This design was run with modified .lib files in place of the original ASAP7 PDK's. Gate delays, capacitances and power were changed (see the excerpt below), so these are not the results of the original ASAP7. The PDK's .lef, .gds and wire RC files are unchanged.

File: config.mk
export PLATFORM = asap7
export DESIGN_NAME = control_sequencer_flat
export DESIGN_NICKNAME = d
export VERILOG_FILES = /design/src/rtl/control_sequencer_if.sv /design/src/rtl/control_sequencer.sv /design/src/flat_wrapper.sv
export SDC_FILE = /design/constraint.sdc
export NUM_CORES = 1
export LEC_CHECK = 0
export BUFFER_PORTS_ARGS = -buffer_cell BUFx4_ASAP7_75t_R
export CORE_MARGIN = 1.5
export CORE_UTILIZATION = 30
export CORNER = TC
export DETAILED_ROUTE_END_ITERATION = 10
export PLACE_DENSITY = 0.64
export SYNTH_ARGS = -nofsm -noshare
export SYNTH_HDL_FRONTEND = slang
export SYNTH_SLANG_ARGS = --single-unit
export TC_NLDM_LIB_FILES = /design/modified/asap7sc7p5t_AO_RVT_TT_nldm_211120.lib /design/modified/asap7sc7p5t_INVBUF_RVT_TT_nldm_220122.lib /design/modified/asap7sc7p5t_OA_RVT_TT_nldm_211120.lib /design/modified/asap7sc7p5t_SIMPLE_RVT_TT_nldm_211120.lib /design/modified/asap7sc7p5t_SEQ_RVT_TT_nldm_220123.lib
File: constraint.sdc
# times in ps, capacitances in fF
create_clock -name Clock -period 400 [get_ports Clock]
set_clock_uncertainty 5 [all_clocks]
set_input_delay 60 -clock Clock [delete_from_list [all_inputs] [get_ports Clock]]
set_output_delay 60 -clock Clock [all_outputs]
set_load 1 [all_outputs]
File: src/rtl/control_sequencer_if.sv
// Strobe and instruction bundle between the control sequencer (master) and
// the datapath (slave).
interface control_sequencer_if;
  logic        Stop;
  logic [31:0] IR;

  logic PCout, ZLowout, ZHighout, MDRout, MARin, Zin;
  logic PCin, MDRin, IRin, Yin, IncPC, Read;
  logic GRA, GRB, GRC, Rin, Rout, BAout, Cout, HIin, LOin;
  logic [4:0] operation;
  logic Run;

  modport master (
    input  Stop, IR,
    output PCout, ZLowout, ZHighout, MDRout, MARin, Zin,
           PCin, MDRin, IRin, Yin, IncPC, Read,
           GRA, GRB, GRC, Rin, Rout, BAout, Cout, HIin, LOin,
           operation, Run
  );

  modport slave (
    output Stop, IR,
    input  PCout, ZLowout, ZHighout, MDRout, MARin, Zin,
           PCin, MDRin, IRin, Yin, IncPC, Read,
           GRA, GRB, GRC, Rin, Rout, BAout, Cout, HIin, LOin,
           operation, Run
  );
endinterface

File: src/rtl/control_sequencer.sv
// Moore control sequencer: fetch (T0-T2), per-opcode execute (T3-T6), HALT.
// Define MULDIV_EN to sequence mul/div; otherwise they decode as undefined.
module control_sequencer (
  input logic                 Clock,
  input logic                 Reset,
  control_sequencer_if.master bus
);

  typedef enum logic [3:0] {
    S_RST, S_T0, S_T1, S_T2, S_T3, S_T4, S_T5, S_T6, S_HALT
  } state_t;

  typedef enum logic [2:0] {
    C_NONE, C_ALU, C_IMM, C_UNARY, C_MULDIV, C_HALT
  } op_class_t;

  typedef struct packed {
    logic PCout, ZLowout, ZHighout, MDRout, MARin, Zin;
    logic PCin, MDRin, IRin, Yin, IncPC, Read;
    logic GRA, GRB, GRC, Rin, Rout, BAout, Cout, HIin, LOin;
    logic [4:0] operation;
    logic Run;
  } ctrl_t;

  localparam logic [4:0] OP_ADD  = 5'b00011;
  localparam logic [4:0] OP_AND  = 5'b00101;
  localparam logic [4:0] OP_OR   = 5'b00110;
  localparam logic [4:0] OP_ROL  = 5'b01010;
  localparam logic [4:0] OP_ADDI = 5'b01100;
  localparam logic [4:0] OP_ANDI = 5'b01101;
  localparam logic [4:0] OP_ORI  = 5'b01110;
  localparam logic [4:0] OP_MUL  = 5'b01111;
  localparam logic [4:0] OP_DIV  = 5'b10000;
  localparam logic [4:0] OP_NEG  = 5'b10001;
  localparam logic [4:0] OP_NOT  = 5'b10010;
  localparam logic [4:0] OP_HALT = 5'b11011;

  function automatic op_class_t classify(input logic [4:0] op);
    op_class_t k;
    k = C_NONE;
    if (op >= OP_ADD && op <= OP_ROL) k = C_ALU;
    else begin
      case (op)
        OP_ADDI, OP_ANDI, OP_ORI: k = C_IMM;
        OP_NEG, OP_NOT:           k = C_UNARY;
        OP_HALT:                  k = C_HALT;
`ifdef MULDIV_EN
        OP_MUL, OP_DIV:           k = C_MULDIV;
`else
        OP_MUL, OP_DIV:           k = C_NONE;
`endif
        default:                  k = C_NONE;
      endcase
    end
    return k;
  endfunction

  function automatic logic [4:0] imm_alu_op(input logic [4:0] op);
    case (op)
      OP_ANDI: return OP_AND;
      OP_ORI:  return OP_OR;
      default: return OP_ADD;
    endcase
  endfunction

  // Strobes for a state; at most one bus driver (PCout/ZLowout/ZHighout/
  // MDRout/Rout/Cout) is ever set per state.
  function automatic ctrl_t decode_ctrl(input state_t s, input logic [4:0] op);
    ctrl_t     c;
    op_class_t k;
    c = '0;
    k = classify(op);
    c.Run = (s != S_RST) && (s != S_HALT);
    case (s)
      S_T0: begin c.PCout = 1'b1; c.MARin = 1'b1; c.IncPC = 1'b1; c.Zin = 1'b1; end
      S_T1: begin c.ZLowout = 1'b1; c.PCin = 1'b1; c.Read = 1'b1; c.MDRin = 1'b1; end
      S_T2: begin c.MDRout = 1'b1; c.IRin = 1'b1; end
      S_T3: begin
        case (k)
          C_ALU, C_IMM: begin c.GRB = 1'b1; c.Rout = 1'b1; c.Yin = 1'b1; end
          C_UNARY:      begin c.GRB = 1'b1; c.Rout = 1'b1; c.Zin = 1'b1; c.operation = op; end
          C_MULDIV:     begin c.GRA = 1'b1; c.Rout = 1'b1; c.Yin = 1'b1; end
          default:      ;
        endcase
      end
      S_T4: begin
        case (k)
          C_ALU:    begin c.GRC = 1'b1; c.Rout = 1'b1; c.Zin = 1'b1; c.operation = op; end
          C_IMM:    begin c.Cout = 1'b1; c.Zin = 1'b1; c.operation = imm_alu_op(op); end
          C_UNARY:  begin c.ZLowout = 1'b1; c.GRA = 1'b1; c.Rin = 1'b1; end
          C_MULDIV: begin c.GRB = 1'b1; c.Rout = 1'b1; c.Zin = 1'b1; c.operation = op; end
          default:  ;
        endcase
      end
      S_T5: begin
        case (k)
          C_ALU, C_IMM: begin c.ZLowout = 1'b1; c.GRA = 1'b1; c.Rin = 1'b1; end
          C_MULDIV:     begin c.ZLowout = 1'b1; c.LOin = 1'b1; end
          default:      ;
        endcase
      end
      S_T6: if (k == C_MULDIV) begin c.ZHighout = 1'b1; c.HIin = 1'b1; end
      default: ;
    endcase
    return c;
  endfunction

  logic [4:0] opcode;
  logic       unused_ir;
  assign opcode    = bus.IR[31:27];
  assign unused_ir = ^bus.IR[26:0];

  state_t    state, state_nxt;
  ctrl_t     ctrl, ctrl_nxt;
  op_class_t op_class;
  logic      final_step;

  // NOTE: every always_comb output gets a default first so no path leaves it
  // unassigned -- otherwise synthesis infers a latch.
  always_comb begin
    op_class   = classify(opcode);
    state_nxt  = state;
    final_step = 1'b0;
    case (state)
      S_RST:  state_nxt = S_T0;
      S_T0:   state_nxt = S_T1;
      S_T1:   state_nxt = S_T2;
      S_T2: begin
        case (op_class)
          C_HALT:  state_nxt = S_HALT;
          C_NONE:  final_step = 1'b1;
          default: state_nxt = S_T3;
        endcase
      end
      S_T3:   state_nxt = S_T4;
      S_T4:   if (op_class == C_UNARY) final_step = 1'b1; else state_nxt = S_T5;
      S_T5:   if (op_class == C_MULDIV) state_nxt = S_T6; else final_step = 1'b1;
      S_T6:   final_step = 1'b1;
      S_HALT: state_nxt = S_HALT;
      default: state_nxt = S_RST;
    endcase
    // Stop only redirects the step after an instruction's last execute state.
    if (final_step) state_nxt = bus.Stop ? S_HALT : S_T0;
    ctrl_nxt = decode_ctrl(state_nxt, opcode);
  end

  // NOTE: sequential state uses non-blocking assignments so every register
  // samples pre-edge values; outputs are registered alongside the state so
  // they are glitch-free and clear asynchronously with it.
  always_ff @(posedge Clock or posedge Reset) begin
    if (Reset) begin
      state <= S_RST;
      ctrl  <= '0;
    end else begin
      state <= state_nxt;
      ctrl  <= ctrl_nxt;
    end
  end

  assign bus.PCout     = ctrl.PCout;
  assign bus.ZLowout   = ctrl.ZLowout;
  assign bus.ZHighout  = ctrl.ZHighout;
  assign bus.MDRout    = ctrl.MDRout;
  assign bus.MARin     = ctrl.MARin;
  assign bus.Zin       = ctrl.Zin;
  assign bus.PCin      = ctrl.PCin;
  assign bus.MDRin     = ctrl.MDRin;
  assign bus.IRin      = ctrl.IRin;
  assign bus.Yin       = ctrl.Yin;
  assign bus.IncPC     = ctrl.IncPC;
  assign bus.Read      = ctrl.Read;
  assign bus.GRA       = ctrl.GRA;
  assign bus.GRB       = ctrl.GRB;
  assign bus.GRC       = ctrl.GRC;
  assign bus.Rin       = ctrl.Rin;
  assign bus.Rout      = ctrl.Rout;
  assign bus.BAout     = ctrl.BAout;
  assign bus.Cout      = ctrl.Cout;
  assign bus.HIin      = ctrl.HIin;
  assign bus.LOin      = ctrl.LOin;
  assign bus.operation = ctrl.operation;
  assign bus.Run       = ctrl.Run;

endmodule

File: src/flat_wrapper.sv
// flat-port wrapper written by rule: the top's interface ports become plain ports
module control_sequencer_flat 
  (Clock, Reset, bus_Stop, bus_IR, bus_PCout, bus_ZLowout, bus_ZHighout, bus_MDRout, bus_MARin, bus_Zin, bus_PCin, bus_MDRin, bus_IRin, bus_Yin, bus_IncPC, bus_Read, bus_GRA, bus_GRB, bus_GRC, bus_Rin, bus_Rout, bus_BAout, bus_Cout, bus_HIin, bus_LOin, bus_operation, bus_Run);
  control_sequencer_if bus_i ();
  input logic Clock;
  input logic Reset;
  input wire logic [$bits(bus_i.Stop)-1:0] bus_Stop;
  input wire logic [$bits(bus_i.IR)-1:0] bus_IR;
  output wire logic [$bits(bus_i.PCout)-1:0] bus_PCout;
  output wire logic [$bits(bus_i.ZLowout)-1:0] bus_ZLowout;
  output wire logic [$bits(bus_i.ZHighout)-1:0] bus_ZHighout;
  output wire logic [$bits(bus_i.MDRout)-1:0] bus_MDRout;
  output wire logic [$bits(bus_i.MARin)-1:0] bus_MARin;
  output wire logic [$bits(bus_i.Zin)-1:0] bus_Zin;
  output wire logic [$bits(bus_i.PCin)-1:0] bus_PCin;
  output wire logic [$bits(bus_i.MDRin)-1:0] bus_MDRin;
  output wire logic [$bits(bus_i.IRin)-1:0] bus_IRin;
  output wire logic [$bits(bus_i.Yin)-1:0] bus_Yin;
  output wire logic [$bits(bus_i.IncPC)-1:0] bus_IncPC;
  output wire logic [$bits(bus_i.Read)-1:0] bus_Read;
  output wire logic [$bits(bus_i.GRA)-1:0] bus_GRA;
  output wire logic [$bits(bus_i.GRB)-1:0] bus_GRB;
  output wire logic [$bits(bus_i.GRC)-1:0] bus_GRC;
  output wire logic [$bits(bus_i.Rin)-1:0] bus_Rin;
  output wire logic [$bits(bus_i.Rout)-1:0] bus_Rout;
  output wire logic [$bits(bus_i.BAout)-1:0] bus_BAout;
  output wire logic [$bits(bus_i.Cout)-1:0] bus_Cout;
  output wire logic [$bits(bus_i.HIin)-1:0] bus_HIin;
  output wire logic [$bits(bus_i.LOin)-1:0] bus_LOin;
  output wire logic [$bits(bus_i.operation)-1:0] bus_operation;
  output wire logic [$bits(bus_i.Run)-1:0] bus_Run;
  assign bus_i.Stop = bus_Stop;
  assign bus_i.IR = bus_IR;
  assign bus_PCout = bus_i.PCout;
  assign bus_ZLowout = bus_i.ZLowout;
  assign bus_ZHighout = bus_i.ZHighout;
  assign bus_MDRout = bus_i.MDRout;
  assign bus_MARin = bus_i.MARin;
  assign bus_Zin = bus_i.Zin;
  assign bus_PCin = bus_i.PCin;
  assign bus_MDRin = bus_i.MDRin;
  assign bus_IRin = bus_i.IRin;
  assign bus_Yin = bus_i.Yin;
  assign bus_IncPC = bus_i.IncPC;
  assign bus_Read = bus_i.Read;
  assign bus_GRA = bus_i.GRA;
  assign bus_GRB = bus_i.GRB;
  assign bus_GRC = bus_i.GRC;
  assign bus_Rin = bus_i.Rin;
  assign bus_Rout = bus_i.Rout;
  assign bus_BAout = bus_i.BAout;
  assign bus_Cout = bus_i.Cout;
  assign bus_HIin = bus_i.HIin;
  assign bus_LOin = bus_i.LOin;
  assign bus_operation = bus_i.operation;
  assign bus_Run = bus_i.Run;
  control_sequencer u_core (.Clock(Clock), .Reset(Reset), .bus(bus_i));
endmodule
File: asap7_excerpts/config.mk
# Some lines of asap7/config.mk
# A value set with ?= is a default, which the design's own settings replace.
export DONT_USE_CELLS          = *x1p*_ASAP7* *xp*_ASAP7*
export DONT_USE_CELLS          += SDF* ICG*
export IO_PLACER_H             ?= M4
export IO_PLACER_V             ?= M5
export PLACE_DENSITY ?= 0.60
export MIN_ROUTING_LAYER       ?= M2
export MIN_CLK_ROUTING_LAYER   ?= M4
export MAX_ROUTING_LAYER       ?= M7
File: asap7_excerpts/tech.lef
# Some lines of asap7/lef/asap7_tech_1x_201209.lef
LAYER M2
  TYPE ROUTING ;
  DIRECTION HORIZONTAL ;
  WIDTH 0.018 ;
  PITCH 0.045 0.036 ;
END M2
LAYER M3
  TYPE ROUTING ;
  DIRECTION VERTICAL ;
  PITCH 0.036 ;
  WIDTH 0.018 ;
END M3
LAYER M4
  TYPE ROUTING ;
  DIRECTION HORIZONTAL ;
  PITCH 0.048 ;
  WIDTH 0.024 ;
END M4
LAYER M5
  TYPE ROUTING ;
  DIRECTION VERTICAL ;
  PITCH 0.048 ;
  WIDTH 0.024 ;
END M5
LAYER M6
  TYPE ROUTING ;
  DIRECTION HORIZONTAL ;
  PITCH 0.064 ;
  WIDTH 0.032 ;
END M6
LAYER M7
  TYPE ROUTING ;
  DIRECTION VERTICAL ;
  PITCH 0.064 ;
  WIDTH 0.032 ;
  TYPE ROUTING ;
  DIRECTION VERTICAL ;
END M7
# Some lines of asap7/lef/asap7sc7p5t_28_R_1x_220121a.lef
SITE asap7sc7p5t
  CLASS CORE ;
  SIZE 0.054 BY 0.270 ;
END asap7sc7p5t
File: asap7_excerpts/setRC.tcl
# Some lines of asap7/setRC.tcl
# kohm/um and fF/um, for estimates until the routed wires are extracted.
set_layer_rc -layer M2 -resistance 4.62311E-02 -capacitance 1.84542E-01
set_layer_rc -layer M3 -resistance 3.63251E-02 -capacitance 1.53955E-01
set_layer_rc -layer M4 -resistance 2.03083E-02 -capacitance 1.89434E-01
set_layer_rc -layer M5 -resistance 1.93005E-02 -capacitance 1.71593E-01
set_layer_rc -layer M6 -resistance 1.18619E-02 -capacitance 1.76146E-01
set_layer_rc -layer M7 -resistance 1.25311E-02 -capacitance 1.47030E-01
set_wire_rc -signal -resistance 3.23151E-02 -capacitance 1.73323E-01
set_wire_rc -clock -resistance 5.13971E-02 -capacitance 1.44549E-01
File: asap7_excerpts/modified/cells.lib
/* modified .lib (not the original values) */
/* Excerpt of the modified library that the flow read. Cells: for some kinds of gate, the type with
   the most instances after synthesis (run 1). It also covers part of the worst setup path after
   synthesis (run 1). Some of that path's arcs have their delay table, with only the index points
   near the path's slews and loads. Where several tables fit an arc's edges, the slowest sets its
   delay; tables that set no delay on this path are left out. The other tables are samples, cut to
   their first index points. Units and nominal conditions, the same in each file, are given once.
   Other cells, attributes and tables are omitted. */
/* /design/modified/asap7sc7p5t_AO_RVT_TT_nldm_211120.lib (modified) */
library (asap7sc7p5t_AO_RVT_TT_nldm_211120) {
  delay_model : table_lookup;
  capacitive_load_unit (1,ff);
  leakage_power_unit : "1pW";
  time_unit : "1ps";
  voltage_unit : "1V";
  input_threshold_pct_fall : 50;
  input_threshold_pct_rise : 50;
  nom_voltage : 0.7;
  output_threshold_pct_fall : 50;
  output_threshold_pct_rise : 50;
  slew_lower_threshold_pct_fall : 10;
  slew_lower_threshold_pct_rise : 10;
  slew_upper_threshold_pct_fall : 90;
  slew_upper_threshold_pct_rise : 90;
  lu_table_template (delay_template_7x7_x1) {
    variable_1 : input_net_transition;
    variable_2 : total_output_net_capacitance;
  }
  cell (AO21x1_ASAP7_75t_R) {
    area : 0.08748;
    leakage_power () {
      value : 165.013;
    }
    pin (Y) {
      direction : output;
      function : "(A1 * A2) + (B)";
    }
    pin (A1) {
      direction : input;
      capacitance : 0.733953;
    }
    pin (A2) {
      direction : input;
      capacitance : 0.752426;
    }
    pin (B) {
      direction : input;
      capacitance : 0.753373;
    }
  }
  cell (AO21x2_ASAP7_75t_R) {
    area : 0.10206;
    pin (Y) {
      direction : output;
      function : "(A1 * A2) + (B)";
      timing () {
        related_pin : "A1";
        timing_sense : positive_unate;
        timing_type : combinational;
        cell_fall (delay_template_7x7_x1) {
          index_1 ("40, 80, 160");
          index_2 ("1.44, 2.88");
          values ( \
            "30.5941, 33.6342", \
            "38.7838, 41.9819", \
            "50.0231, 53.4803" \
          );
        }
      }
    }
    pin (A1) {
      direction : input;
      capacitance : 0.734367;
    }
    pin (A2) {
      direction : input;
      capacitance : 0.754776;
    }
    pin (B) {
      direction : input;
      capacitance : 0.755629;
    }
  }
}
/* /design/modified/asap7sc7p5t_INVBUF_RVT_TT_nldm_220122.lib (modified) */
library (asap7sc7p5t_INVBUF_RVT_TT_nldm_211120) {
  lu_table_template (delay_template_7x7_x1) {
    variable_1 : input_net_transition;
    variable_2 : total_output_net_capacitance;
  }
  power_lut_template (power_template_7x7_x1) {
    variable_1 : input_transition_time;
    variable_2 : total_output_net_capacitance;
  }
  cell (BUFx2_ASAP7_75t_R) {
    area : 0.0729;
    leakage_power () {
      value : 184.175;
    }
    pin (Y) {
      direction : output;
      function : "A";
      internal_power () {
        related_pin : "A";
        rise_power (power_template_7x7_x1) {
          index_1 ("5, 10");
          index_2 ("1.44, 2.88, 5.76");
          values ( \
            "0.264165, 0.276798, 0.288206", \
            "0.258625, 0.270209, 0.283127" \
          );
        }
      }
    }
    pin (A) {
      direction : input;
      capacitance : 0.544965;
    }
  }
  cell (BUFx6f_ASAP7_75t_R) {
    area : 0.1458;
    pin (Y) {
      direction : output;
      function : "A";
      timing () {
        related_pin : "A";
        timing_sense : positive_unate;
        timing_type : combinational;
        cell_fall (delay_template_7x7_x1) {
          index_1 ("5, 10");
          index_2 ("2.88, 5.76, 11.52");
          values ( \
            "14.9045, 17.018, 20.5523", \
            "16.6247, 18.74, 22.2814" \
          );
        }
      }
    }
    pin (A) {
      direction : input;
      capacitance : 1.22693;
    }
  }
  cell (INVx1_ASAP7_75t_R) {
    area : 0.04374;
    leakage_power () {
      value : 79.8077;
    }
    pin (Y) {
      direction : output;
      function : "!A";
      timing () {
        related_pin : "A";
        timing_sense : negative_unate;
        timing_type : combinational;
        cell_rise (delay_template_7x7_x1) {
          index_1 ("5, 10");
          index_2 ("0.72, 1.44");
          values ( \
            "5.94015, 8.46348", \
            "7.48145, 9.98967" \
          );
        }
      }
      internal_power () {
        related_pin : "A";
        rise_power (power_template_7x7_x1) {
          index_1 ("5, 10, 20");
          index_2 ("0.72, 1.44, 2.88");
          values ( \
            "0.164128, 0.168422, 0.171323", \
            "0.15692, 0.160971, 0.162212", \
            "0.154393, 0.156954, 0.162045" \
          );
        }
      }
    }
    pin (A) {
      direction : input;
      capacitance : 0.613729;
    }
  }
}
/* /design/modified/asap7sc7p5t_OA_RVT_TT_nldm_211120.lib (modified) */
library (asap7sc7p5t_OA_RVT_TT_nldm_211120) {
  lu_table_template (delay_template_7x7_x1) {
    variable_1 : input_net_transition;
    variable_2 : total_output_net_capacitance;
  }
  cell (OA211x2_ASAP7_75t_R) {
    area : 0.11664;
    leakage_power () {
      value : 218.655;
    }
    pin (Y) {
      direction : output;
      function : "(A1 * B * C) + (A2 * B * C)";
      timing () {
        related_pin : "C";
        timing_sense : positive_unate;
        timing_type : combinational;
        when : "(A1 * A2 * B)";
        cell_fall (delay_template_7x7_x1) {
          index_1 ("5, 10, 20");
          index_2 ("1.44, 2.88");
          values ( \
            "44.777, 49.6834", \
            "46.764, 51.6989", \
            "50.9458, 55.8755" \
          );
        }
      }
    }
    pin (A1) {
      direction : input;
      capacitance : 0.58571;
    }
    pin (A2) {
      direction : input;
      capacitance : 0.62029;
    }
    pin (B) {
      direction : input;
      capacitance : 0.472574;
    }
    pin (C) {
      direction : input;
      capacitance : 0.485345;
    }
  }
}
/* /design/modified/asap7sc7p5t_SIMPLE_RVT_TT_nldm_211120.lib (modified) */
library (asap7sc7p5t_SIMPLE_RVT_TT_nldm_211120) {
  lu_table_template (delay_template_7x7_x1) {
    variable_1 : input_net_transition;
    variable_2 : total_output_net_capacitance;
  }
  cell (AND3x1_ASAP7_75t_R) {
    area : 0.08748;
    leakage_power () {
      value : 167.262;
    }
    pin (Y) {
      direction : output;
      function : "(A * B * C)";
    }
    pin (A) {
      direction : input;
      capacitance : 0.760784;
    }
    pin (B) {
      direction : input;
      capacitance : 0.713389;
    }
    pin (C) {
      direction : input;
      capacitance : 0.712454;
    }
  }
  cell (AND4x2_ASAP7_75t_R) {
    area : 0.11664;
    pin (Y) {
      direction : output;
      function : "(A * B * C * D)";
      timing () {
        related_pin : "D";
        timing_sense : positive_unate;
        timing_type : combinational;
        cell_fall (delay_template_7x7_x1) {
          index_1 ("10, 20");
          index_2 ("2.88, 5.76, 11.52");
          values ( \
            "32.7217, 40.0639, 53.6896", \
            "38.0039, 45.329, 58.9522" \
          );
        }
      }
    }
    pin (A) {
      direction : input;
      capacitance : 0.766392;
    }
    pin (B) {
      direction : input;
      capacitance : 0.71099;
    }
    pin (C) {
      direction : input;
      capacitance : 0.707801;
    }
    pin (D) {
      direction : input;
      capacitance : 0.729903;
    }
  }
  cell (NAND2x1_ASAP7_75t_R) {
    area : 0.08748;
    leakage_power () {
      value : 122.256;
    }
    pin (Y) {
      direction : output;
      function : "(!A) + (!B)";
      timing () {
        related_pin : "A";
        timing_sense : negative_unate;
        timing_type : combinational;
        cell_rise (delay_template_7x7_x1) {
          index_1 ("5, 10");
          index_2 ("0.72, 1.44, 2.88");
          values ( \
            "10.2733, 13.2079, 18.9316", \
            "11.9716, 15.0025, 20.707" \
          );
        }
      }
    }
    pin (A) {
      direction : input;
      capacitance : 1.00999;
    }
    pin (B) {
      direction : input;
      capacitance : 1.01014;
    }
  }
  cell (OR4x1_ASAP7_75t_R) {
    area : 0.10206;
    leakage_power () {
      value : 109.257;
    }
    pin (Y) {
      direction : output;
      function : "(A) + (B) + (C) + (D)";
    }
    pin (A) {
      direction : input;
      capacitance : 0.751181;
    }
    pin (B) {
      direction : input;
      capacitance : 0.695337;
    }
    pin (C) {
      direction : input;
      capacitance : 0.690199;
    }
    pin (D) {
      direction : input;
      capacitance : 0.714712;
    }
  }
  cell (OR4x2_ASAP7_75t_R) {
    area : 0.11664;
    pin (Y) {
      direction : output;
      function : "(A) + (B) + (C) + (D)";
      timing () {
        related_pin : "D";
        timing_sense : positive_unate;
        timing_type : combinational;
        cell_fall (delay_template_7x7_x1) {
          index_1 ("10, 20, 40, 80");
          index_2 ("2.88, 5.76, 11.52");
          values ( \
            "77.3143, 88.5029, 106.6", \
            "80.1029, 91.3129, 109.411", \
            "85.1987, 96.3714, 114.524", \
            "93.7767, 105.14, 123.273" \
          );
        }
      }
    }
    pin (A) {
      direction : input;
      capacitance : 0.748758;
    }
    pin (B) {
      direction : input;
      capacitance : 0.694987;
    }
    pin (C) {
      direction : input;
      capacitance : 0.690888;
    }
    pin (D) {
      direction : input;
      capacitance : 0.71283;
    }
  }
  cell (TIEHIx1_ASAP7_75t_R) {
    area : 0.04374;
    leakage_power () {
      value : 1.18372;
    }
    pin (H) {
      direction : output;
      function : "1";
    }
  }
  cell (XNOR2x2_ASAP7_75t_R) {
    area : 0.16038;
    leakage_power () {
      value : 324.056;
    }
    pin (Y) {
      direction : output;
      function : "(A * B) + (!A * !B)";
    }
    pin (A) {
      direction : input;
      capacitance : 1.26445;
    }
    pin (B) {
      direction : input;
      capacitance : 1.22245;
    }
  }
  cell (XOR2x1_ASAP7_75t_R) {
    area : 0.17496;
    pin (Y) {
      direction : output;
      function : "(A * !B) + (!A * B)";
      timing () {
        related_pin : "A";
        timing_sense : positive_unate;
        timing_type : combinational;
        when : "!B";
        cell_fall (delay_template_7x7_x1) {
          index_1 ("10, 20");
          index_2 ("0.72, 1.44, 2.88");
          values ( \
            "29.5904, 32.05, 36.1686", \
            "32.7308, 35.2074, 39.3092" \
          );
        }
      }
    }
    pin (A) {
      direction : input;
      capacitance : 1.9747;
    }
    pin (B) {
      direction : input;
      capacitance : 1.97935;
    }
  }
}
/* /design/modified/asap7sc7p5t_SEQ_RVT_TT_nldm_220123.lib (modified) */
library (asap7sc7p5t_SEQ_RVT_TT_nldm_220123) {
  lu_table_template (delay_template_7x7) {
    variable_1 : input_net_transition;
    variable_2 : total_output_net_capacitance;
  }
  power_lut_template (passive_power_template_7x1) {
    variable_1 : input_transition_time;
  }
  cell (DFFASRHQNx1_ASAP7_75t_R) {
    area : 0.37908;
    leakage_power () {
      value : 565.568;
    }
    pin (QN) {
      direction : output;
      function : "IQN";
      timing () {
        related_pin : "CLK";
        timing_sense : non_unate;
        timing_type : rising_edge;
        cell_rise (delay_template_7x7) {
          index_1 ("5, 10");
          index_2 ("0.72, 1.44, 2.88");
          values ( \
            "48.7217, 53.649, 61.7515", \
            "50.3602, 55.2858, 63.3939" \
          );
        }
      }
    }
    pin (CLK) {
      direction : input;
      capacitance : 0.527705;
      internal_power () {
        when : "(!D * !RESETN * !SETN * !QN)";
        rise_power (passive_power_template_7x1) {
          index_1 ("5, 10");
          values ( \
            "0.333767, 0.330135" \
          );
        }
      }
    }
    pin (D) {
      direction : input;
      capacitance : 0.640314;
    }
    pin (RESETN) {
      direction : input;
      capacitance : 0.843361;
    }
    pin (SETN) {
      direction : input;
      capacitance : 1.23057;
    }
    ff (IQN,IQNN) {
      clear : "!SETN";
      clocked_on : "CLK";
      next_state : "!D";
      preset : "!RESETN";
    }
  }
}
# results with the modified .lib
==> Cells and area after synthesis (run 1), for the excerpt's cell types <==
{ "synth_cells_by_type": {"columns": ["cell", "count", "total_area_um2"], "rows": [
  ["INVx1", 28, 1.225],
  ["DFFASRHQNx1", 21, 7.961],
  ["BUFx2", 12, 0.875],
  ["AND3x1", 8, 0.700],
  ["OA211x2", 6, 0.700],
  ["OR4x1", 3, 0.306],
  ["AO21x1", 3, 0.262],
  ["XNOR2x2", 2, 0.321],
  ["BUFx6f", 2, 0.292],
  ["AND4x2", 2, 0.233],
  ["NAND2x1", 2, 0.175],
  ["XOR2x1", 1, 0.175],
  ["OR4x2", 1, 0.117],
  ["AO21x2", 1, 0.102],
  ["TIEHIx1", 1, 0.044],
  ["other types (13)", 30, 3.047],
  ["all cells", 123, 16.534]
]} }

==> Cell delays on the worst setup path before layout (run 1) <==
OpenSTA, ideal clock, no wires.
{ "synth_path_start": {"path_kind": "in2reg", "port_arrival_ps": 60.0} }
{ "synth_path_arcs": {"columns": ["cell", "arc", "edges", "input_slew_ps", "load_cap_fF", "arc_delay_ps"], "rows": [
  ["BUFx6f", "A to Y", "fall to fall", 0.0, 6.86, 16.0],
  ["XOR2x1", "A to Y", "fall to fall", 11.7, 1.33, 32.2],
  ["AND4x2", "D to Y", "fall to fall", 18.7, 5.59, 44.2],
  ["OR4x2", "D to Y", "fall to fall", 31.8, 4.34, 88.8],
  ["AO21x2", "A1 to Y", "fall to fall", 41.8, 2.16, 32.5],
  ["OA211x2", "C to Y", "fall to fall", 12.5, 0.64, 45.1]
]} }
{ "synth_capture": {"arrival_ps": 318.7, "required_time_ps": 387.2, "slack_ps": 68.5} }

# results with the modified .lib
==> results of run 1 <==
[through the flow]
step | total power [W] | hold slack [ps]
2_1_floorplan | 0.000213 | 70.6
3_3_place_gp | 0.000249 | 90.9
3_5_place_dp | 0.000250 | 91.8
4_1_cts | 0.000283 | 38.8
5_1_grt | 0.000291 | 37.3
6_report | 0.000281 | 39.9
[cell type report]
class / instances / area [µm²]
fill: 269 / 32.7
sequential: 21 / 7.96
inverter: 28 / 1.22
tie: 25 / 1.09
multi-input combinational: 56 / 5.92
clock buffer: 4 / 0.292
timing repair buffer: 31 / 3.15
tap: 54 / 1.57
[metal layers]
layer	GRT usage	routed length, µm
M2	0.0694	117
M3	0.0569	127
M4	0.00771	20
M5	0.0163	13
M6	0	0
M7	0	0
[final timing paths]
check / end
max: u_core.bus.Zin
min: u_core.bus.operation[0]
max reg2reg: u_core.bus.Zin
min reg2reg: u_core.bus.IRin
max in group asynchronous: u_core.state[0]
min in group asynchronous: u_core.state[1]
[placed cells by master, fill, tap and decap left out, types with 3 or more instances in the layout]
| cell | n |
|---|---|
| AND2x2_ASAP7_75t_R | 6 |
| OR3x1_ASAP7_75t_R | 3 |
| OA211x2_ASAP7_75t_R | 6 |
| OR4x1_ASAP7_75t_R | 3 |
| TIELOx1_ASAP7_75t_R | 4 |
| AO21x1_ASAP7_75t_R | 3 |
| DFFASRHQNx1_ASAP7_75t_R | 21 |
| OA21x2_ASAP7_75t_R | 5 |
| AND3x1_ASAP7_75t_R | 8 |
| BUFx4_ASAP7_75t_R | 30 |
| INVx1_ASAP7_75t_R | 28 |
| BUFx2_ASAP7_75t_R | 4 |
| TIEHIx1_ASAP7_75t_R | 21 |
| OR2x2_ASAP7_75t_R | 3 |
[cell families after synthesis]
logic type,Yosys count,share of synthesized area
buffers and inverters,44,0.155
AOI/OAI and AO/OA,20,0.134
other,2,0.00529
xor gates and xnor gates,3,0.0300
and+or+nand+nor,33,0.194
DFF,21,0.481
[report_power, final]
group	total (W)	switching, W	internal [W]
combinational	0.000146	0.0000560	0.0000896
clock	0.0000349	0.0000193	0.0000156
sequential	0.000100	0.0000136	0.0000869
[worst max-delay path, stage by stage (launching register included)]
cell	delay, ps
DFFASRHQNx1_ASAP7_75t_R	86
AND2x2_ASAP7_75t_R	60
AND4x2_ASAP7_75t_R	40
AND2x2_ASAP7_75t_R	41
OR2x2_ASAP7_75t_R	46
OR4x1_ASAP7_75t_R	59
==> run summary, run 1 <==
The run finished with clean final reports. Counting instances in the post-synthesis netlist gives the leading cell types as 28 x INVx1_ASAP7_75t_R, 21 x DFFASRHQNx1_ASAP7_75t_R, 12 x BUFx2_ASAP7_75t_R. Counting distinct cell types in the post-synthesis netlist gives 28. The tools report the root buffer selected by CTS as BUFx2_ASAP7_75t_R. For the peak supply drop, the log shows 2.37 mV. TritonCTS built the clock tree. Top cell type's share of synthesized area: 0.481. For this block, the initial DRC count from the detailed router was 10. Entering global routing, the biggest net connects 22 pins. Counting instances, the worst hold path has a depth of 2.

TritonCTS created 3 clock buffers. Synthesis warning total: 1. The post-cts resize count came out at 0. Summed over all nets, the half-perimeter wirelength after detailed placement is 227 µm.

The synthesized area per cell was 0.134 µm². In this run the vertical extent of the chip is 10.4 µm. Type of the most critical hold path: primary input to flip-flop. By instance count, the leading cell after synthesis is INVx1_ASAP7_75t_R. Flip-flop count of the largest register after layout: 5. Source of the worst register-to-register timing path: u_core.state[3]. The clock transition at the registers of the reported paths is 35 ps, and the initial core utilization is 0.307. The tools report the startpoint type of the worst setup path as a flip-flop. The tools report the number of iterations in the first detailed-routing pass as 3. Buffers added to address setup during post-CTS repair amount to 0. The number of antenna diodes in the final layout is 0.

The synthesized design contains 21 register bits. In this run the worst path has a maximum fanout of 8. Port buffering added 30 buffers.

Kind of critical path: flip-flop to flip-flop. 62 I/O pins were placed. The net count of the finished layout was 201. The run gives 215 as the number of cells after detailed placement. The fraction of synthesis flops using an asynchronous set or reset pin works out to 1.00.

The sequential fraction of the synthesis area is 0.481, and the synthesis-to-layout area growth is 28.3%. The measured slew at the worst slew-check pin was 165 ps. The most used flip-flop cell after synthesis is DFFASRHQNx1_ASAP7_75t_R. The worst hold path begins at bus_IR[27].

The overall overflow remaining after global route came out at 0. After detailed routing, the number of remaining DRC violations is 0. The die is 10.4 µm wide. The leakage power total came out at 24.1 nW. The beginning of the critical path is u_core.state[3]. STA classifies the critical path endpoint as a flip-flop. The tools report the weighted congestion reported at the end of routability-driven placement as 0.475.

The final hold violation count was 0; the share of cells above drive strength 1 was 0.376. The run gives 39.6 ps as the worst-case setup slack after placement. The final critical-path required period works out to 346 ps. Across all layers, the routed design uses 1110 vias. In this run, post-CTS hold repair placed 0 buffers. The utilization of the core after routing was 0.393. The placeable core area is 53.9 µm², and the endpoint required time on the critical path is 433 ps. At the later pin of the worst-skew pair, clock insertion delay measures 45 ps. For the number of sinks on the clock net, the log shows 21. The count of nets left with antenna violations once routing finished came out at 0. The logs give 437 µm for the wire length of the first global-routing pass and 21.2 µm² for the final standard cell area without fillers. The number of vias per cell after detailed routing was 5.07.

Adding up every negative setup slack in the final design gives 0 ps. Setup repair after global routing left no endpoint under its margin. The via count of the first global-routing pass was 971; the cell area reported after detailed placement was 20.9 µm². For this run, the top clock speed supported by timing is 2890 MHz. Power spread over the standard cell area amounts to 13200 mW/mm². The run gives 0.0307 as the global-route usage over all layers. The logs give 123 for the number of instances in the synthesized netlist and 1 for the number of H-tree levels. After synthesis, the cell types taking the most area are DFFASRHQNx1_ASAP7_75t_R 48%, INVx1_ASAP7_75t_R 7.4%, BUFx2_ASAP7_75t_R 5.3%, AND3x1_ASAP7_75t_R 4.2%, OA211x2_ASAP7_75t_R 4.2%. The mapped netlist covers 16.5 µm².

The logs give 0 for the max-slew violation count and 54.4 ps for the smallest setup slack after layout. Setup violations remaining at the end of the flow were counted as 0. The largest total area in the synthesized netlist belongs to DFFASRHQNx1_ASAP7_75t_R. After detailed routing, the average wire length per cell comes to 1.27 µm.

The number of core rows was 27; the total detailed-routing wirelength was 279 µm. Across all register-to-register paths, the minimum setup slack is 54 ps. The buffer levels on the longest clock path is 2, and the final critical-path share of the clock period is 0.864. For the relative slew slack, the log shows 0.484. The die covers 109 µm². The worst reg2reg path depth is 5. The non-filler instance count after layout was 219; the endpoint arrival time on the critical path was 379 ps.

The run gives 0 as the max-capacitance violation count.
Power figures use the tool's default switching activity.
==> inputs of run 2 (changes only) <==
CELL_PAD_IN_SITES_DETAIL_PLACEMENT = 1   (was not set)
CELL_PAD_IN_SITES_GLOBAL_PLACEMENT = 1   (was not set)
PLACE_DENSITY = 0.79   (was 0.64)
# results with the modified .lib
==> run 2 against run 1 <==
Compared with the run above:
- final cell count did not move
- count of clock-buffer cells in the layout fell by 1
- flip-flop and latch count did not move
- critical path type unchanged
- largest cell class unchanged
==> run summary, run 2 (synthesis gave the netlist of run 1 again) <==
The tools report the number of iterations in the first detailed-routing pass as 3. Clock buffer count from CTS: 3. The timing endpoint of the critical path was u_core.bus.Zin. The run gives 0.122 as the portion of total power attributed to the clock network.

In the final routing, the length of wire on M2 measures 120 µm. The endpoint identified for the worst register-to-register timing path is u_core.bus.Zin. The die is 10.4 µm tall.

At the end of routability-driven placement, the weighted congestion stood at 0.479. The tools report the peak supply drop as 2.33 mV. Counting I/O delays and the setup requirement, the final critical path takes 342 ps. The total detailed-routing wirelength is 298 µm. Signal routing reaches up to M5. Maximum fanout along the worst path: 8. The worst register-to-register path begins at u_core.state[3]. Setup violation total in the final timing report: 0. The tools report the later-pin clock latency in the skew report as 45 ps. For this design the ratio of total power to cell area is 13200 mW/mm².

The clock transition at the registers of the reported paths is 39 ps. The endpoint arrival time on the critical path was 379 ps. By startpoint and endpoint, the worst setup path is classified as flip-flop to flip-flop. The longest clock path from root to sink contains 2 buffers. For the number of core rows, the log shows 27. TritonCTS built the clock tree. In this run the remaining antenna-violating nets after routing total 0. Number of H-tree levels: 1. For the pin with the worst max-slew slack, the measured transition is 164 ps.

Buffers placed on the I/O ports in this run total 30. Compared with the post-synthesis result, the final layout area differs by 28.3%. Via count of the first global-routing pass: 1076. For the global-route usage over all layers, the log shows 0.0361. The max-capacitance violation count was 0. In the final design database the tool counted 201 nets. Relative slew slack: 0.486. The achievable frequency is 2920 MHz. Buffers inserted to repair hold after CTS numbered 0.

The type of the most critical hold path is primary input to flip-flop. Leaving out fill and tap cells, the most frequent cells in the layout are 30 x BUFx4_ASAP7_75t_R, 28 x INVx1_ASAP7_75t_R, 21 x DFFASRHQNx1_ASAP7_75t_R, 21 x TIEHIx1_ASAP7_75t_R, 8 x AND3x1_ASAP7_75t_R. The tools report the worst hold margin as 35.5 ps. After clock tree synthesis, the repair step resized 0 gates. The power share of the combinational group is 0.521, and the starting DRC count in detailed routing is 21.

For the final routed database, the setup TNS stands at 0 ps. The run gives 0.357 as the relative contribution of sequential cells to total power. STA classifies the critical path startpoint as a flip-flop.

The share of cells above drive strength 1 was 0.376. STA classifies the critical path endpoint as a flip-flop. For the number of primary I/O pins, the log shows 62. The root buffer selected by CTS was BUFx2_ASAP7_75t_R. The floorplan step set the die width to 10.4 µm. Cell-internal power: 0.000190 W.

The most common library cell in the layout ignoring fill and taps is BUFx4_ASAP7_75t_R. Using the TritonRoute via totals, the vias-per-cell ratio works out to 5.00. The register with the most flip-flops in the layout has 5 of them.

The tools report the pin count of the biggest net entering global routing as 22. The worst hold path cell count works out to 2. The routed layout has 1096 vias. In this run the post-CTS setup repair buffer count came out at 0. The most critical setup path has its startpoint at u_core.state[3].

The run gives 109 µm² as the floorplan die area. The total length of routed M3 wires is 129 µm. The final hold violation count was 0. Measured in cells, the most critical reg-to-reg path has a length of 5. Detailed placement finished with a half-perimeter wire length of 249 µm.

After global routing the overflow that remains totals 0. The flow ran to the end, and the final reports show no timing, DRC or antenna violations. For this run, design rule violations remaining after detail routing come to 0. The switching part of the total power is 0.325. The initial core utilization is 0.307.

The final critical-path share of the clock period came out at 0.856. The floorplan step defined a core boundary enclosing 53.9 µm². The leakage power total is 24.1 nW, and the number of sinks on the clock net is 21. Summed over all nets, wire length on M4 after detailed routing comes to 27 µm. The tools report the reg2reg setup slack as 58 ps.

Dividing the detail-routed wire length by the instance count gives 1.36 µm. The first global-routing pass estimated 516 µm of wire. The run gives 437 ps as the endpoint required time on the critical path. Setup repair after global routing left no endpoint under its margin. The run gives 0 as the max-slew violation count.

For this design the total switching power over the nets is 0.0000913 W. The number of inserted diodes came out at 0.
[run 2: cell type report]
type	count	area [µm²]
fill	335	32.7
sequential	21	7.96
multi-input combinational	56	5.92
timing repair buffer	31	3.15
tap	54	1.57
inverter	28	1.22
tie	25	1.09
clock buffer	3	0.219
clock inverter	1	0.0729
[run 2: layer usage]
layer | up-vias | global-route usage
M7 | - | 0
M6 | 0 | 0
M5 | 0 | 0.0213
M4 | 17 | 0.0110
M3 | 63 | 0.0637
M2 | 577 | 0.0814
M1 | 439 | -
[run 2: worst min path at each step]
stage | from | slack [ps] | end
detailed placement | u_core.state[2] | 93 | u_core.bus.IRin
floorplan | bus_Stop | 71 | u_core.state[3]
global route | bus_IR[27] | 35 | u_core.bus.operation[0]
CTS | bus_IR[27] | 36 | u_core.bus.operation[0]
finish | bus_IR[27] | 36 | u_core.bus.operation[0]
global placement | u_core.state[2] | 91 | u_core.bus.IRin
[run 2: per-stage QoR]
stage / area, µm² / instances / worst slack (ps) / total power [W] / utilization
6_report: 21.2 / 219 / 57.8 / 0.000281 / 0.393
5_1_grt: 21.2 / 219 / 43.8 / 0.000292 / 0.393
4_1_cts: 21.2 / 219 / 56.9 / 0.000283 / 0.393
3_5_place_dp: 20.9 / 215 / 38.8 / 0.000250 / 0.388
3_3_place_gp: 20.9 / 215 / 39.1 / 0.000250 / 0.388
2_1_floorplan: 17.5 / 146 / 68.5 / 0.000213 / -
[run 2: power groups by stage]
stage	Sequential, W	Clock, W	Combinational, W
finish	0.000100	0.0000342	0.000146
global route	0.000102	0.0000362	0.000154
CTS	0.000101	0.0000347	0.000148
detailed placement	0.000103	0	0.000148
global placement	0.000103	0	0.000147
floorplan	0.0000949	0	0.000119
[run 2: critical path: stages (launching register included)]
cell	delay, ps
DFFASRHQNx1_ASAP7_75t_R	86
AND2x2_ASAP7_75t_R	59
AND4x2_ASAP7_75t_R	40
AND2x2_ASAP7_75t_R	40
OR2x2_ASAP7_75t_R	46
OR4x1_ASAP7_75t_R	60
==> inputs of run 3 (changes only) <==
ABC_AREA = 1   (was not set)
PLACE_DENSITY = 0.76   (was 0.79)
# results with the modified .lib
==> run 3 against run 2 <==
Compared with the run above:
- count of clock-buffer cells in the layout is the same
- design area rose by 14%
- worst setup slack gained 67 ps
- largest power group unchanged
- final cell count grew 16%
- core utilization down 0.57 points
- via count rose by 6.2%
==> run summary, run 3 <==
The flow ran to the end, and the final reports show no timing, DRC or antenna violations. The clock transition at the registers of the reported paths came out at 38 ps. The simple-gate share of the synthesized area came out at 0.310. The die covers 121 µm².

The share of cells above drive strength 1 works out to 0.311. Dividing the detail-routed wire length by the instance count gives 1.19 µm. In the synthesized netlist, the cells that appear most often are 35 x INVx1_ASAP7_75t_R, 22 x NOR2x1_ASAP7_75t_R, 21 x DFFASRHQNx1_ASAP7_75t_R. The most common cell in the synthesized netlist is INVx1_ASAP7_75t_R.

The most used flip-flop cell after synthesis is DFFASRHQNx1_ASAP7_75t_R. For the number of fill cells, the log shows 392. The repair_antennas step left the layout with diodes totalling 0. The top cell type's share of synthesized area was 0.414. In this run the worst hold path is classified as primary input to flip-flop. At the later pin of the worst-skew pair, clock insertion delay measures 47 ps. Derived from the worst setup path, the maximum achievable clock frequency is 3630 MHz. The logs give 1164 for the count of vias placed by the detailed router and 2 for the buffer levels on the longest clock path. For this design the ratio of total power to cell area is 13600 mW/mm². The compound-gate portion of the synthesized area works out to 0.109. The number of H-tree levels is 1, and the total detailed-routing wirelength is 301 µm. For the sum of negative setup slack, the log shows 0 ps. The tools report the clock buffer count from CTS as 3. The first detailed-routing pass ran for 2 iterations. The synthesized netlist occupies a cell area of 19.2 µm². The final hold violation count is 0. For this design the top-level I/O count stands at 62. Synthesis produced a netlist whose cell count is 151. For the pin with the worst max-slew slack, the measured transition is 167 ps. The starting DRC count in detailed routing was 2; the sequential standard cell area was 7.96 µm².

For the power consumption, the log shows 0.000331 W. The number of sinks on the clock net came out at 21. The kind of critical path was flip-flop to flip-flop. Tracing the worst setup path back leads to its startpoint at u_core.state[3]. The leakage power total came out at 25.2 nW.

The synthesized design spends more area on one cell type than any other, namely DFFASRHQNx1_ASAP7_75t_R. Final critical-path share of the clock period: 0.688. Yosys attributes the largest share of cell area to DFFASRHQNx1_ASAP7_75t_R 41%, NOR2x1_ASAP7_75t_R 10%, INVx1_ASAP7_75t_R 8.0%, NAND2x1_ASAP7_75t_R 4.5%, NOR2x2_ASAP7_75t_R 4.5%.

The maximum fanout along the worst path came out at 4. The launch instance of the worst min-delay path was bus_IR[28]. The wire length of the first global-routing pass was 517 µm.

Compared with the post-synthesis result, the final layout area differs by 26.2%. For the number of buffers inserted for hold repair after clock tree synthesis, the log shows 0. The tools report the sequential fraction of the synthesis area as 0.414.

For the setup violation total in the final timing report, the log shows 0. The placeable core area was 62.6 µm². The register with the most flip-flops in the layout has 5 of them.

The tools report the count of unresolved DRC violations after routing as 0. The multi-input combinational cells in the finished layout cover a total of 8.06 µm². The root buffer selected by CTS is BUFx2_ASAP7_75t_R. Setup repair after global routing left no endpoint under its margin.

The library cell used most frequently in the layout, excluding fill and tap cells, is INVx1_ASAP7_75t_R. The tools report the relative slew slack as 0.477. The utilization of the core after routing is 0.388. Max-slew violation count: 0.

The fraction of synthesis flops using an asynchronous set or reset pin is 1.00. The source of the worst register-to-register timing path was u_core.state[3]. After detailed routing, the number of vias per cell comes to 4.58. The tools report the overall overflow remaining after global route as 0. TritonCTS built the clock tree. For the global-route usage over all layers, the log shows 0.0330. The tool flagged a number of max-cap violations equal to 0. After floorplanning, the core was divided into 29 placement rows. At the worst endpoint, the required time is 431 ps. The adder-cell share of the synthesized area came out at 0. The kind of capture point of the worst setup path was a flip-flop. The pin count of the biggest net entering global routing came out at 22.

The startpoint type of the worst setup path was a flip-flop. The net count of the finished layout was 232; the die span in y was 11.0 µm. In this run the post-CTS setup repair buffer count came out at 0.

The logs give 269 µm for the estimated wirelength of the detail-placed design and 0 for the post-detailed-route count of antenna-violating nets. VDD sags by at most 2.75 mV. From left edge to right edge, the die measures 11.0 µm.

For the synthesis warning total, the log shows 1. By area, the combinational part of the netlist is dominated by simple AND/OR/NAND/NOR gates. Input and output buffers added on the ports amount to 30.

The congestion estimate from routability-driven global placement came to 0.485. In this run, distinct cell masters in the synthesized netlist total 26. The synthesized flop and latch total was 21.

The xor/xnor share of the synthesized area works out to 0. Data on the critical path arrives at its endpoint at 306 ps. The number of gates resized after CTS was 0. The top cell types in the final layout, fill and taps aside, are 35 x INVx1_ASAP7_75t_R, 30 x BUFx4_ASAP7_75t_R, 22 x NOR2x1_ASAP7_75t_R, 21 x DFFASRHQNx1_ASAP7_75t_R, 21 x TIEHIx1_ASAP7_75t_R. The initial core utilization was 0.307; the synthesized area per cell was 0.127 µm². The final critical-path required period works out to 275 ps. The via count of the first global-routing pass came out at 1179.
[run 3: cell families (layout without fill, tap and decap cells)]
group           Yosys count  after routing
buf+inv                  56             78
simple gates             54             54
flops                    21             21
other cells               2             25
compound gates           18             18
[run 3: path summary, 6_finish.rpt]
check | endpoint | slack [ps] | cells after the start
setup / recovery | u_core.bus.Run | 125 | 8
hold / removal | u_core.bus.operation[1] | 35 | 2
max in group asynchronous | u_core.bus.MARin | 309 | 2
min in group asynchronous | u_core.bus.operation[0] | 49 | 2
hold reg to reg | u_core.bus.MDRin | 81 | 3
setup reg to reg | u_core.bus.Run | 125 | 8
[run 3: through the flow]
| stage | hold WS (ps) | instances | instance area, µm² | setup WS (ps) |
|---|---|---|---|---|
| after global placement | 82.7 | 250 | 24.0 | 111 |
| final | 34.6 | 254 | 24.3 | 125 |
| after CTS | 33.4 | 254 | 24.3 | 122 |
| after floorplan | 64.5 | 174 | 20.2 | 142 |
| after detailed placement | 82.9 | 250 | 24.0 | 111 |
| after global routing | 32.5 | 254 | 24.3 | 111 |
[run 3: worst max-delay path, stage by stage (launching register included)]
cell and delay, ps:
DFFASRHQNx1_ASAP7_75t_R 78, NAND2x1_ASAP7_75t_R 39, NOR2x1_ASAP7_75t_R 22, NAND3x1_ASAP7_75t_R 25
NAND2x1_ASAP7_75t_R 23, NOR2x2_ASAP7_75t_R 20, NOR2x2_ASAP7_75t_R 15, AO21x2_ASAP7_75t_R 28
NOR2x2_ASAP7_75t_R 8
[run 3: report_power, final]
group          internal (W)  total (W)  switching (W)
Sequential        0.0000872  0.0000976      0.0000104
Combinational      0.000105   0.000199      0.0000934
Clock             0.0000133  0.0000345      0.0000212
Total              0.000206   0.000331       0.000125
[run 3: area by class of cell]
type / count / area share
tap: 58 / 0.0697
inverter: 44 / 0.0865
tie: 25 / 0.0451
timing repair buffer: 30 / 0.126
clock inverter: 1 / 0.00300
multi-input combinational: 72 / 0.332
clock buffer: 3 / 0.00901
sequential: 21 / 0.328
[run 3: metal layers]
| metal | global-route usage | wire length (µm) | up-vias |
|---|---|---|---|
| M6 | 0 | 0 | 0 |
| M5 | 0.0224 | 19 | 0 |
| M7 | 0 | 0 | - |
| M3 | 0.0599 | 137 | 46 |
| M1 | - | - | 492 |
| M4 | 0.00756 | 13 | 18 |
| M2 | 0.0722 | 130 | 608 |
